===== src/rtl/alu_seq_if.sv =====
// Request/result bundle between the register-read stage and the sequential ALU.
// Handshake: a transfer happens on a rising edge where valid and ready are both high;
// the driver of valid must hold valid and its payload stable until that edge.
interface alu_seq_if #(
  parameter int WIDTH = 32
);
  logic             in_valid;
  logic             in_ready;
  logic [WIDTH-1:0] SrcA;
  logic [WIDTH-1:0] SrcB;
  logic [4:0]       ALUOp;
  logic             SetFlags;
  logic             out_valid;
  logic             out_ready;
  logic [WIDTH-1:0] ALUResult;
  logic             ResultWr;
  logic [3:0]       ALUFlags;
  logic             busy;

  modport master (
    output in_valid, SrcA, SrcB, ALUOp, SetFlags, out_ready,
    input  in_ready, out_valid, ALUResult, ResultWr, ALUFlags, busy
  );

  modport slave (
    input  in_valid, SrcA, SrcB, ALUOp, SetFlags, out_ready,
    output in_ready, out_valid, ALUResult, ResultWr, ALUFlags, busy
  );
endinterface


===== src/rtl/alu_seq.sv =====
// Registered ALU with NZCV flag register and an iterative shift-add multiply.
// One operation in flight at a time: IDLE accepts, BUSY multiplies, DONE presents the result.
module alu_seq #(
  parameter int WIDTH  = 32,
  parameter bit MUL_EN = 1'b1
) (
  input  logic       clk,
  input  logic       reset_n,
  alu_seq_if.slave   bus,
  output logic [1:0] fsm_state
);
  localparam int CW = $clog2(WIDTH);
  localparam logic [CW-1:0] LAST = CW'(WIDTH - 1);

  typedef enum logic [1:0] {IDLE = 2'd0, BUSY = 2'd1, DONE = 2'd2} state_t;

  state_t           state, state_next;
  logic [WIDTH-1:0] res_q, acc_q, mcand_q, mplier_q;
  logic [CW-1:0]    cnt_q;
  logic [3:0]       flags_q;
  logic             wr_q, mul_s_q;

  logic             is_mul;
  logic [3:0]       op;
  logic [WIDTH-1:0] x, y, logic_res, alu_res, mul_acc_next;
  logic             cin, arith, cmp_op, alu_upd, alu_c, alu_v;
  logic [WIDTH:0]   sum;

  assign is_mul = MUL_EN && bus.ALUOp[4];

  // Single-cycle datapath works straight off the request so the result lands on the accept edge.
  always_comb begin
    op        = bus.ALUOp[3:0];
    x         = '0;
    y         = '0;
    cin       = 1'b0;
    arith     = 1'b0;
    logic_res = '0;
    if (!MUL_EN && bus.ALUOp[4]) op = 4'b1101;
    case (op)
      4'h0, 4'h8: logic_res = bus.SrcA & bus.SrcB;
      4'h1, 4'h9: logic_res = bus.SrcA ^ bus.SrcB;
      4'h2, 4'hA: begin x = bus.SrcA; y = ~bus.SrcB; cin = 1'b1;       arith = 1'b1; end
      4'h3:       begin x = bus.SrcB; y = ~bus.SrcA; cin = 1'b1;       arith = 1'b1; end
      4'h4, 4'hB: begin x = bus.SrcA; y = bus.SrcB;  cin = 1'b0;       arith = 1'b1; end
      4'h5:       begin x = bus.SrcA; y = bus.SrcB;  cin = flags_q[1]; arith = 1'b1; end
      4'h6:       begin x = bus.SrcA; y = ~bus.SrcB; cin = flags_q[1]; arith = 1'b1; end
      4'h7:       begin x = bus.SrcB; y = ~bus.SrcA; cin = flags_q[1]; arith = 1'b1; end
      4'hC:       logic_res = bus.SrcA | bus.SrcB;
      4'hD:       logic_res = bus.SrcB;
      4'hE:       logic_res = bus.SrcA & ~bus.SrcB;
      default:    logic_res = ~bus.SrcB;
    endcase
    sum     = {1'b0, x} + {1'b0, y} + {{WIDTH{1'b0}}, cin};
    alu_res = arith ? sum[WIDTH-1:0] : logic_res;
    alu_c   = sum[WIDTH];
    alu_v   = (x[WIDTH-1] == y[WIDTH-1]) && (sum[WIDTH-1] != x[WIDTH-1]);
    cmp_op  = (op[3:2] == 2'b10);
    alu_upd = bus.SetFlags || cmp_op;
  end

  assign mul_acc_next = acc_q + (mplier_q[0] ? mcand_q : '0);

  always_ff @(posedge clk) begin
    if (!reset_n) state <= IDLE;
    else          state <= state_next;
  end

  always_comb begin
    state_next = state;
    case (state)
      IDLE:    if (bus.in_valid) state_next = is_mul ? BUSY : DONE;
      BUSY:    if (cnt_q == LAST) state_next = DONE;
      DONE:    if (bus.out_ready) state_next = IDLE;
      default: state_next = IDLE;
    endcase
  end

  always_ff @(posedge clk) begin
    if (!reset_n) begin
      res_q    <= '0;
      acc_q    <= '0;
      mcand_q  <= '0;
      mplier_q <= '0;
      cnt_q    <= '0;
      flags_q  <= 4'b0000;
      wr_q     <= 1'b0;
      mul_s_q  <= 1'b0;
    end else begin
      case (state)
        IDLE: begin
          if (bus.in_valid) begin
            if (is_mul) begin
              mcand_q  <= bus.SrcA;
              mplier_q <= bus.SrcB;
              acc_q    <= '0;
              cnt_q    <= '0;
              mul_s_q  <= bus.SetFlags;
            end else begin
              res_q <= alu_res;
              wr_q  <= !cmp_op;
              if (alu_upd)
                flags_q <= {alu_res[WIDTH-1], (alu_res == '0),
                            arith ? alu_c : flags_q[1], arith ? alu_v : flags_q[0]};
            end
          end
        end
        BUSY: begin
          acc_q    <= mul_acc_next;
          mcand_q  <= mcand_q << 1;
          mplier_q <= mplier_q >> 1;
          cnt_q    <= cnt_q + CW'(1);
          if (cnt_q == LAST) begin
            res_q <= mul_acc_next;
            wr_q  <= 1'b1;
            // Multiply only touches N and Z; C and V carry through.
            if (mul_s_q) flags_q[3:2] <= {mul_acc_next[WIDTH-1], (mul_acc_next == '0)};
          end
        end
        default: ;
      endcase
    end
  end

  assign bus.in_ready  = (state == IDLE) && reset_n;
  assign bus.out_valid = (state == DONE);
  assign bus.busy      = (state == BUSY);
  assign bus.ALUResult = res_q;
  assign bus.ResultWr  = wr_q;
  assign bus.ALUFlags  = flags_q;
  assign fsm_state     = state;
endmodule


===== src/flat_wrapper.sv =====
// flat-port wrapper written by rule: the top's interface ports become plain ports
module alu_seq_flat 
#(
  parameter int WIDTH  = 32,
  parameter bit MUL_EN = 1'b1
)
  (clk, reset_n, fsm_state, bus_in_valid, bus_SrcA, bus_SrcB, bus_ALUOp, bus_SetFlags, bus_out_ready, bus_in_ready, bus_out_valid, bus_ALUResult, bus_ResultWr, bus_ALUFlags, bus_busy);
  alu_seq_if #(.WIDTH(WIDTH)) bus_i ();
  input  logic clk;
  input  logic reset_n;
  output logic [1:0] fsm_state;
  input wire logic [$bits(bus_i.in_valid)-1:0] bus_in_valid;
  input wire logic [$bits(bus_i.SrcA)-1:0] bus_SrcA;
  input wire logic [$bits(bus_i.SrcB)-1:0] bus_SrcB;
  input wire logic [$bits(bus_i.ALUOp)-1:0] bus_ALUOp;
  input wire logic [$bits(bus_i.SetFlags)-1:0] bus_SetFlags;
  input wire logic [$bits(bus_i.out_ready)-1:0] bus_out_ready;
  output wire logic [$bits(bus_i.in_ready)-1:0] bus_in_ready;
  output wire logic [$bits(bus_i.out_valid)-1:0] bus_out_valid;
  output wire logic [$bits(bus_i.ALUResult)-1:0] bus_ALUResult;
  output wire logic [$bits(bus_i.ResultWr)-1:0] bus_ResultWr;
  output wire logic [$bits(bus_i.ALUFlags)-1:0] bus_ALUFlags;
  output wire logic [$bits(bus_i.busy)-1:0] bus_busy;
  assign bus_i.in_valid = bus_in_valid;
  assign bus_i.SrcA = bus_SrcA;
  assign bus_i.SrcB = bus_SrcB;
  assign bus_i.ALUOp = bus_ALUOp;
  assign bus_i.SetFlags = bus_SetFlags;
  assign bus_i.out_ready = bus_out_ready;
  assign bus_in_ready = bus_i.in_ready;
  assign bus_out_valid = bus_i.out_valid;
  assign bus_ALUResult = bus_i.ALUResult;
  assign bus_ResultWr = bus_i.ResultWr;
  assign bus_ALUFlags = bus_i.ALUFlags;
  assign bus_busy = bus_i.busy;
  alu_seq #(.WIDTH(WIDTH), .MUL_EN(MUL_EN)) u_core (.clk(clk), .reset_n(reset_n), .bus(bus_i), .fsm_state(fsm_state));
endmodule

===== config.mk =====
export PLATFORM = asap7
export DESIGN_NAME = alu_seq_flat
export DESIGN_NICKNAME = d
export VERILOG_FILES = /design/src/rtl/alu_seq_if.sv /design/src/rtl/alu_seq.sv /design/src/flat_wrapper.sv
export SDC_FILE = /design/constraint.sdc
export NUM_CORES = 1
export LEC_CHECK = 0
export BUFFER_PORTS_ARGS = -buffer_cell BUFx2_ASAP7_75t_R
export CORE_AREA = 2.5 2.5 23.8 24
export CORNER = TC
export CTS_CLUSTER_DIAMETER = 25
export DETAILED_ROUTE_END_ITERATION = 6
export DIE_AREA = 0 0 26.3 26.5
export GPL_TIMING_DRIVEN = 0
export PLACE_DENSITY_LB_ADDON = 0.15
export SLEW_MARGIN = 20
export SYNTH_ARGS = -nofsm -noshare
export SYNTH_HDL_FRONTEND = slang
export SYNTH_SLANG_ARGS = --single-unit

===== constraint.sdc =====
# times in ps, capacitances in fF
create_clock -name clk -period 1110 [get_ports clk]
set_clock_uncertainty 10 [all_clocks]
set_input_delay 222 -clock clk [delete_from_list [all_inputs] [get_ports clk]]
set_output_delay 222 -clock clk [all_outputs]
set_load 5 [all_outputs]

==> flow_summary.ini, run 1 <==
[status]
status = finished, final reports clean

[final_layout]
multi_input_area_um2 = 201
final_cell_mix = AO21x1, BUFx2, AND3x1
antenna_cells = 0
final_common_cell = AO21x1
ff_latch_area_um2 = 41.1
final_cell_count_no_fill = 2703
synthToLayoutAreaGrowth_pct = 6.33
drive_gt1_share_pct = 39.8
fillers = 2545
nets = 2612

[clock_network]
cts_buffers = 17
cts_resized = 0
cts.sinks = 141
cts_tree = built
clk_transition_reported_paths_ps = 16
htree_num_levels = 4
cts_hold_buffers = 0
post-cts-setup-buffers = 0
cts_root_buffer = BUFx4
clk_latency_ps = 87
clk_path_buf_depth = 2

[timing]
worst_slew_pin_slew_ps = 125
grt_setup_unrepaired = false
whs_ps = 47.7
hold_viol = 0
layout_setup_ws_ps = 8.25
slew_viol_final = 0
layout_min_cycle_time_ps = 1102
finalCritPeriodShare_pct = 99.3
max_freq_mhz = 908
finalSetupViolCount = 0
relSlewSlack_pct = 60.9

[logic_synthesis]
yosysUniqueCellTypes = 52
seq_area_frac_synth_pct = 15.4
synthArstFlopShare_pct = 0
syn_inst = 2430
yosys_most_used_dff = DFFHQNx1
synth_nets = 2507
syn_area_per_cell_um2 = 0.110
netlist_area_um2 = 268
synth_seq_cells = 141
ys_warn_count = 1

[worst_setup_path]
endpoint_kind = flip-flop
regToRegStartpoint = u_core.mplier_q[0]
crit_path_start_kind = input pin
r2r_setup_slack_ps = 288
r2r-end = u_core.bus.ALUFlags[2]
required_ps = 1167
crit_fanout = 10
worstSetupPathType = input pin to flip-flop
r2r_cells = 21
worstPathArrival_ps = 1159

[routing]
ant_nets = 0
route.vias.total = 25700
drt_iter0_drc = 959
drtPass1Iterations = 4
viasPerCell = 9.49
drcViolationCount = 0
wl_per_cell_um = 3.33
routed_wl_um = 9010

[floorplanning]
die_w_um = 26.3
rows = 78
top_level_ports = 116
start_util_pct = 59.9
core_area_um2 = 447
die_area_um2 = 697
die_h_um = 26.5

[run]
maxCapViolCount = 0

[placed_design]
portBuffers = 86
dp_hpwl_um = 7120
dp.cells = 2672
place.gp.congestion = 0.680
post-place-ws_ps = -61.2

[min_path]
min_from = u_core.mplier_q[10]
holdCritPathClass = flip-flop to flip-flop
hold_path_end = u_core.mplier_q[10]
hold_depth = 1

[power_and_ir_drop]
sequentialPowerShare_pct = 28.8
p_int_mw = 0.405
p_leak_nw = 254
vdd_drop_max_v = 0.00219
pwr-share-comb_pct = 44.2
p_sw_mw = 0.236
p_clk_share_pct = 27.0
switching_share_pct = 36.8
power_density_mw_per_mm2 = 2250

[global_routing]
first_global_vias = 22000
grt_max_degree = 17
grt_use_total_pct = 14.6
grt_pass1_wl_um = 12900
grt-ovfl-total = 0
registers in the layout, summed over array words and instances (netlist names):
signal / count
u_core.acc_q: 32
u_core.bus.ALUFlags: 4
u_core.bus.ALUResult: 32
u_core.bus.ResultWr: 1
u_core.cnt_q: 5
u_core.fsm_state: 2
u_core.mcand_q: 32
u_core.mplier_q: 32
u_core.mul_s_q: 1
cell families (layout without fill, tap and decap cells):
group | Yosys count | count (layout) | synth area share [%]
AO/OA/AOI/OAI | 941 | 941 | 39.2
AND/OR/NAND/NOR | 793 | 793 | 26.9
flip-flops | 141 | 141 | 15.4
adder cells (fa/ha/maj) | 19 | 19 | 1.01
buffers and inverters | 404 | 521 | 9.61
XOR/XNOR | 132 | 132 | 7.92
cell usage after synthesis, types with 4 or more instances:
library cell  count  area, um^2
OR5x1            24        2.80
OA22x2            5       0.729
OA21x2          114        11.6
BUFx3            20        1.75
AO221x1          25        3.65
BUFx2           211        15.4
OAI21x1          28        3.27
NOR2x1          113        9.89
AO21x1          388        33.9
BUFx6f            6       0.875
OR4x1            38        3.88
AND3x1          167        14.6
AND4x1           22        2.25
OA211x2         144        16.8
XNOR2x2          70        11.2
OR3x1            99        8.66
AOI21x1          42        4.90
AND2x2          162        14.2
AOI22x1          13        1.90
AND5x1           13        1.52
AOI221x1          9        1.84
INVx1           160        7.00
OA33x2            6       0.875
XOR2x2           60        9.62
BUFx4f            5       0.583
OR2x2            55        4.81
AO32x1           60        7.00
DFFHQNx1        141        41.1
AOI211x1         76        13.3
MAJx2            16        2.10
AO22x1           12        1.57
NAND2x1          89        7.79
OAI22x1           4       0.583
stage by stage:
step | total power [mW] | utilization [%] | TNS [ps] | area, um^2
final | 0.641 | 63.7 | 0 | 285
after global routing | 0.654 | 63.7 | 0 | 285
after global placement | 0.464 | 62.3 | -61.2 | 279
after floorplan | 0.414 | - | 0 | 268
after CTS | 0.635 | 63.7 | 0 | 285
after detailed placement | 0.467 | 62.3 | -61.2 | 279
power groups by stage:
stage               Clock, mW  Combinational [mW]  Sequential, mW
finish                  0.173               0.283           0.185
global route            0.178               0.291           0.185
CTS                     0.173               0.278           0.185
detailed placement          0               0.277           0.189
global placement            0               0.275           0.189
floorplan                   0               0.227           0.187
worst max-delay path: stages:
cell and delay [ps]:
BUFx2 19, BUFx6f 23, BUFx3 31, BUFx3 35, BUFx3 38, BUFx2 45
BUFx2 47, BUFx2 44, BUFx2 42, AO21x1 28, AO21x1 20, AO32x1 35
FAx1 65, FAx1 49, OA21x2 32, OA31x2 26, AO32x1 45, AOI22x1 31
AO21x2 39, OA21x2 30, XOR2x1 28, AND5x1 42, AND5x1 45, AND5x1 47
OA211x2 31
final cells by class:
type                       instances  area share, %
tap                              156           1.60
clock inverter                     4          0.118
clock buffer                      27           2.04
inverter                         162           2.51
sequential                       141           14.4
multi-input combinational       1885           70.6
buffer                           242           6.53
timing repair buffer              86           2.20
worst max path at each step:
stage                       startpoint                endpoint  slack, ps
after floorplan           bus_ALUOp[0]  u_core.bus.ALUFlags[2]        122
after global placement    bus_ALUOp[0]  u_core.bus.ALUFlags[2]        -61
after detailed placement  bus_ALUOp[0]  u_core.bus.ALUFlags[2]        -61
after CTS                 bus_ALUOp[0]  u_core.bus.ALUFlags[2]         28
after global routing      bus_ALUOp[0]  u_core.bus.ALUFlags[2]          8
final                     bus_ALUOp[0]  u_core.bus.ALUFlags[2]          8
metal layers:
layer / GRT usage [%] / wire [um] / vias to the layer above
M1: - / - / 9044
M2: 30.2 / 2600 / 13500
M3: 29.7 / 4230 / 2731
M4: 5.61 / 1600 / 405
M5: 5.53 / 546 / 20
M6: 0 / 28 / 0
M7: 0 / 0 / -
Note: power is estimated with default switching activity, not from simulation.
==> inputs of run 2 (changes only) <==
--- a/config.mk
+++ b/config.mk
@@ -13,6 +13,7 @@
 export DIE_AREA = 0 0 26.3 26.5
 export GPL_TIMING_DRIVEN = 0
 export PLACE_DENSITY_LB_ADDON = 0.15
+export SETUP_SLACK_MARGIN = 20.0
 export SLEW_MARGIN = 20
 export SYNTH_ARGS = -nofsm -noshare
 export SYNTH_HDL_FRONTEND = slang
==> run 2 against run 1 <==
Effect of this change:
- critical path depth grew 1
- flip-flop and latch count unchanged
- clock power barely moved
- setup slack improved by 31 ps
- worst hold slack gained 0.20 ps
- via count is 0.20% lower
- critical path type unchanged
==> flow_summary.ini, run 2 (synthesis results as in run 1) <==
[status]
status = finished, final reports clean

[worst_setup_path]
crit_fanout = 10
r2r_setup_slack_ps = 289
r2r-end = u_core.bus.ALUFlags[2]
required_ps = 1167
r2r_cells = 21
crit_path_start_kind = input pin
worstPathArrival_ps = 1128
regToRegStartpoint = u_core.mplier_q[0]
worstSetupPathType = input pin to flip-flop
endpoint_kind = flip-flop

[power_and_ir_drop]
p_total_mw = 0.642
p_clk_share_pct = 27.0
p_int_mw = 0.405
p_leak_nw = 255
p_sw_mw = 0.236
sequentialPowerShare_pct = 28.8
power_density_mw_per_mm2 = 2250
vdd_drop_max_v = 0.00219
switching_share_pct = 36.8
pwr-share-comb_pct = 44.2

[final_layout]
nets = 2614
antenna_cells = 0
final_cell_mix = AO21x1, BUFx2, AND3x1
drive_gt1_share_pct = 39.9
final_common_cell = AO21x1
fillers = 2545
final_cell_count_no_fill = 2705
synthToLayoutAreaGrowth_pct = 6.42

[min_path]
min_from = u_core.mplier_q[21]
hold_depth = 1
hold_path_end = u_core.mplier_q[21]
holdCritPathClass = flip-flop to flip-flop

[clock_network]
cts_resized = 0
clk_path_buf_depth = 2
post-cts-setup-buffers = 0
clk_transition_reported_paths_ps = 15
cts.sinks = 141
cts_hold_buffers = 0
clk_latency_ps = 87
cts_root_buffer = BUFx4
cts_buffers = 17
cts_tree = built
htree_num_levels = 4

[placed_design]
place.gp.congestion = 0.680
portBuffers = 86
dp_hpwl_um = 7120
dp.cells = 2672

[floorplanning]
top_level_ports = 116
die_h_um = 26.5
core_area_um2 = 447
die_w_um = 26.3
die_area_um2 = 697
rows = 78
start_util_pct = 59.9

[routing]
drcViolationCount = 0
drt_iter0_drc = 910
drtPass1Iterations = 4
ant_nets = 0
route.vias.total = 25600
wl_per_cell_um = 3.33
viasPerCell = 9.47
routed_wl_um = 9020

[timing]
worst_slew_pin_slew_ps = 113
relSlewSlack_pct = 64.7
finalSetupViolCount = 0
layout_min_cycle_time_ps = 1070
grt_setup_unrepaired = false
max_freq_mhz = 934
slew_viol_final = 0
finalCritPeriodShare_pct = 96.4
hold_viol = 0

[global_routing]
grt_use_total_pct = 14.6
grt_max_degree = 17
first_global_vias = 22000
grt-ovfl-total = 0
grt_pass1_wl_um = 12900

[run]
maxCapViolCount = 0
run 2: worst max-delay path: stages:
cell	delay, ps
BUFx2	19
BUFx6f	23
BUFx3	31
BUFx3	35
BUFx3	38
BUFx2	45
BUFx2	47
BUFx2	44
BUFx2	42
AO21x1	28
AO21x1	20
AO32x1	34
FAx1	29
BUFx6f	27
FAx1	29
OA21x2	30
OA31x2	26
AO32x1	45
AOI22x1	30
AO21x2	39
OA21x2	30
XOR2x1	28
AND5x1	42
AND5x1	45
AND5x1	48
OA211x2	31
run 2: stage by stage:
| stage | cell area, um^2 | util, % | hold WS, ps | TNS, ps | setup WS, ps |
|---|---|---|---|---|---|
| 2_1_floorplan | 268 | - | 45.4 | 0 | 122 |
| 4_1_cts | 285 | 63.7 | 47.9 | 0 | 27.6 |
| 6_report | 285 | 63.8 | 47.9 | 0 | 39.7 |
| 5_1_grt | 285 | 63.8 | 49.0 | 0 | 46.8 |
| 3_5_place_dp | 279 | 62.3 | 47.1 | -61.2 | -61.2 |
| 3_3_place_gp | 279 | 62.3 | 46.9 | -61.2 | -61.2 |
run 2: final cells by class:
cell class	instances	area (um^2)	share of cell area, %
repair buffers	88	6.50	2.28
well taps	156	4.55	1.60
flip-flops and latches	141	41.1	14.4
inverters	162	7.14	2.51
clock inverters	4	0.335	0.118
plain buffers	242	18.6	6.52
clock buffers	27	5.80	2.04
multi-input cells	1885	201	70.5
run 2: metal layers:
layer	global-route usage, %	routed length (um)
M2	30.2	2590
M3	29.7	4260
M4	5.61	1620
M5	5.53	534
M6	0	19
M7	0	0
run 2: how the worst max path moves through the flow:
stage	from	to	slack [ps]
global placement	bus_ALUOp[0]	u_core.bus.ALUFlags[2]	-61
CTS	bus_ALUOp[0]	u_core.bus.ALUFlags[2]	28
global route	bus_ALUOp[0]	u_core.bus.ALUFlags[2]	47
detailed placement	bus_ALUOp[0]	u_core.bus.ALUFlags[2]	-61
floorplan	bus_ALUOp[0]	u_core.bus.ALUFlags[2]	122
finish	bus_ALUOp[0]	u_core.bus.ALUFlags[2]	40
run 2: power groups by stage:
| stage | Clock (mW) | Sequential, mW | Combinational, mW |
|---|---|---|---|
| after floorplan | 0 | 0.187 | 0.227 |
| after global placement | 0 | 0.189 | 0.275 |
| after detailed placement | 0 | 0.189 | 0.277 |
| after CTS | 0.173 | 0.185 | 0.278 |
| after global routing | 0.178 | 0.185 | 0.291 |
| final | 0.173 | 0.185 | 0.284 |
==> inputs of run 3 (changes only) <==
--- a/config.mk
+++ b/config.mk
@@ -6,12 +6,13 @@
 export NUM_CORES = 1
 export LEC_CHECK = 0
 export BUFFER_PORTS_ARGS = -buffer_cell BUFx2_ASAP7_75t_R
-export CORE_AREA = 2.5 2.5 23.8 24
+export CELL_PAD_IN_SITES_DETAIL_PLACEMENT = 1
+export CELL_PAD_IN_SITES_GLOBAL_PLACEMENT = 1
+export CORE_AREA = 2.5 2.5 26 26.2
 export CORNER = TC
 export CTS_CLUSTER_DIAMETER = 25
 export DETAILED_ROUTE_END_ITERATION = 6
-export DIE_AREA = 0 0 26.3 26.5
-export GPL_TIMING_DRIVEN = 0
+export DIE_AREA = 0 0 28.5 28.7
 export PLACE_DENSITY_LB_ADDON = 0.15
 export SETUP_SLACK_MARGIN = 20.0
 export SLEW_MARGIN = 20
==> run 3 against run 2 <==
Effect of this change:
- clock power rose by 24%
- largest cell class unchanged
- total power rose by 3.5%
- setup slack better by 150 ps
- maximum frequency rose by 16%
- sequential power is 2% higher
==> flow_summary.ini, run 3 (synthesis results as in run 1) <==
[status]
status = finished, final reports clean

[clock_network]
cts.sinks = 141
cts_root_buffer = BUFx8
cts_buffers = 17
cts_tree = built
clk_transition_reported_paths_ps = 14
clk_latency_ps = 82
post-cts-setup-buffers = 0
cts_resized = 0
cts_hold_buffers = 0
htree_num_levels = 4
clk_path_buf_depth = 2

[final_layout]
nets = 2424
final_common_cell = AO21x1
antenna_cells = 0
final_cell_mix = AO21x1, AND3x1, AND2x2
drive_gt1_share_pct = 35.3
synthToLayoutAreaGrowth_pct = 2.02

[placed_design]
place.gp.congestion = 0.623
dp_hpwl_um = 6080
portBuffers = 115

[timing]
slew_viol_final = 0
worst_slew_pin_slew_ps = 270
layout_min_cycle_time_ps = 924
hold_viol = 0
max_freq_mhz = 1080
tns_ps = 0
grt_setup_unrepaired = false
finalCritPeriodShare_pct = 83.3
finalSetupViolCount = 0
relSlewSlack_pct = 15.8

[floorplanning]
die_area_um2 = 818
die_w_um = 28.5
top_level_ports = 116
start_util_pct = 48.6
rows = 87
core_area_um2 = 551
die_h_um = 28.7

[power_and_ir_drop]
p_leak_nw = 242
vdd_drop_max_v = 0.00136
power_density_mw_per_mm2 = 2430
p_total_mw = 0.664

[min_path]
holdCritPathClass = flip-flop to flip-flop
hold_depth = 1

[global_routing]
grt-ovfl-total = 0
first_global_vias = 20900
grt_pass1_wl_um = 12400
grt_max_degree = 126
grt_use_total_pct = 11.8

[routing]
drtPass1Iterations = 7
ant_nets = 0
viasPerCell = 9.48
wl_per_cell_um = 3.35
route.vias.total = 24000
drt_iter0_drc = 758
drcViolationCount = 0
routed_wl_um = 8500

[worst_setup_path]
crit_fanout = 30
required_ps = 1159
worstPathArrival_ps = 974
endpoint_kind = flip-flop
crit_path_start_kind = input pin
r2r_cells = 15
worstSetupPathType = input pin to flip-flop

[run]
maxCapViolCount = 0
[run 3: cell count changes in the layout (fill, tap and decap cells not counted), sizes merged]
cell and change:
BUF -195, CKINVDC +1, INV +5
[run 3: power by group]
group	total, mW	switching [mW]	internal (mW)	leakage [nW]
clock	0.214	0.0794	0.135	12.0
combinational	0.261	0.149	0.112	198
sequential	0.189	0.0159	0.173	31.6
total	0.664	0.244	0.420	242
[run 3: critical path: stages]
cell     delay, ps
BUFx2           29
BUFx3           52
AND2x4          59
OR3x1           35
BUFx3           56
NAND2x2         77
OA33x2          67
AND3x1          24
AO32x1          39
AO222x2         44
AO211x2         32
XNOR2x1         15
OA211x2         32
AND5x1          41
AND5x1          44
AND5x1          40
OA211x2         27
[run 3: area by class of cell]
| cell class | instances | area [um^2] |
|---|---|---|
| Clock buffer | 22 | 6.71 |
| Multi-Input combinational cell | 1885 | 201 |
| Clock inverter | 10 | 1.28 |
| Sequential cell | 141 | 41.1 |
| Fill cell | 3953 | 277 |
| Inverter | 162 | 7.23 |
| Tap cell | 174 | 5.07 |
| Timing Repair Buffer | 140 | 10.8 |
[run 3: path summary, 6_finish.rpt]
path,from,to,slack (ps)
worst max-delay path,bus_ALUOp[3],u_core.bus.ALUFlags[2],186
worst max register to register,u_core.mplier_q[0],u_core.bus.ALUFlags[2],431
worst min register to register,u_core.mplier_q[5],u_core.mplier_q[5],47
worst min-delay path,u_core.mplier_q[5],u_core.mplier_q[5],47
[run 3: routing by layer]
layer / up-vias / wire length (um) / global-route usage, % / part of all wire, %
M1: 8669 / - / - / -
M2: 13500 / 3240 / 28.5 / 38
M3: 1734 / 3970 / 22.9 / 47
M4: 128 / 1100 / 3.45 / 13
M5: 4 / 186 / 2.21 / 2.2
M6: 0 / 2 / 0 / 0.024
M7: - / 0 / 0 / 0
[run 3: per-stage QoR]
stage	std cells	area (um^2)	hold slack, ps	util (%)	setup WS (ps)
2_1_floorplan	2430	268	45.4	-	122
3_3_place_gp	2502	265	47.1	48.2	137
3_5_place_dp	2502	265	46.8	48.2	127
4_1_cts	2534	273	48.0	49.6	209
5_1_grt	2534	273	49.6	49.6	183
6_report	2534	273	47.3	49.6	186
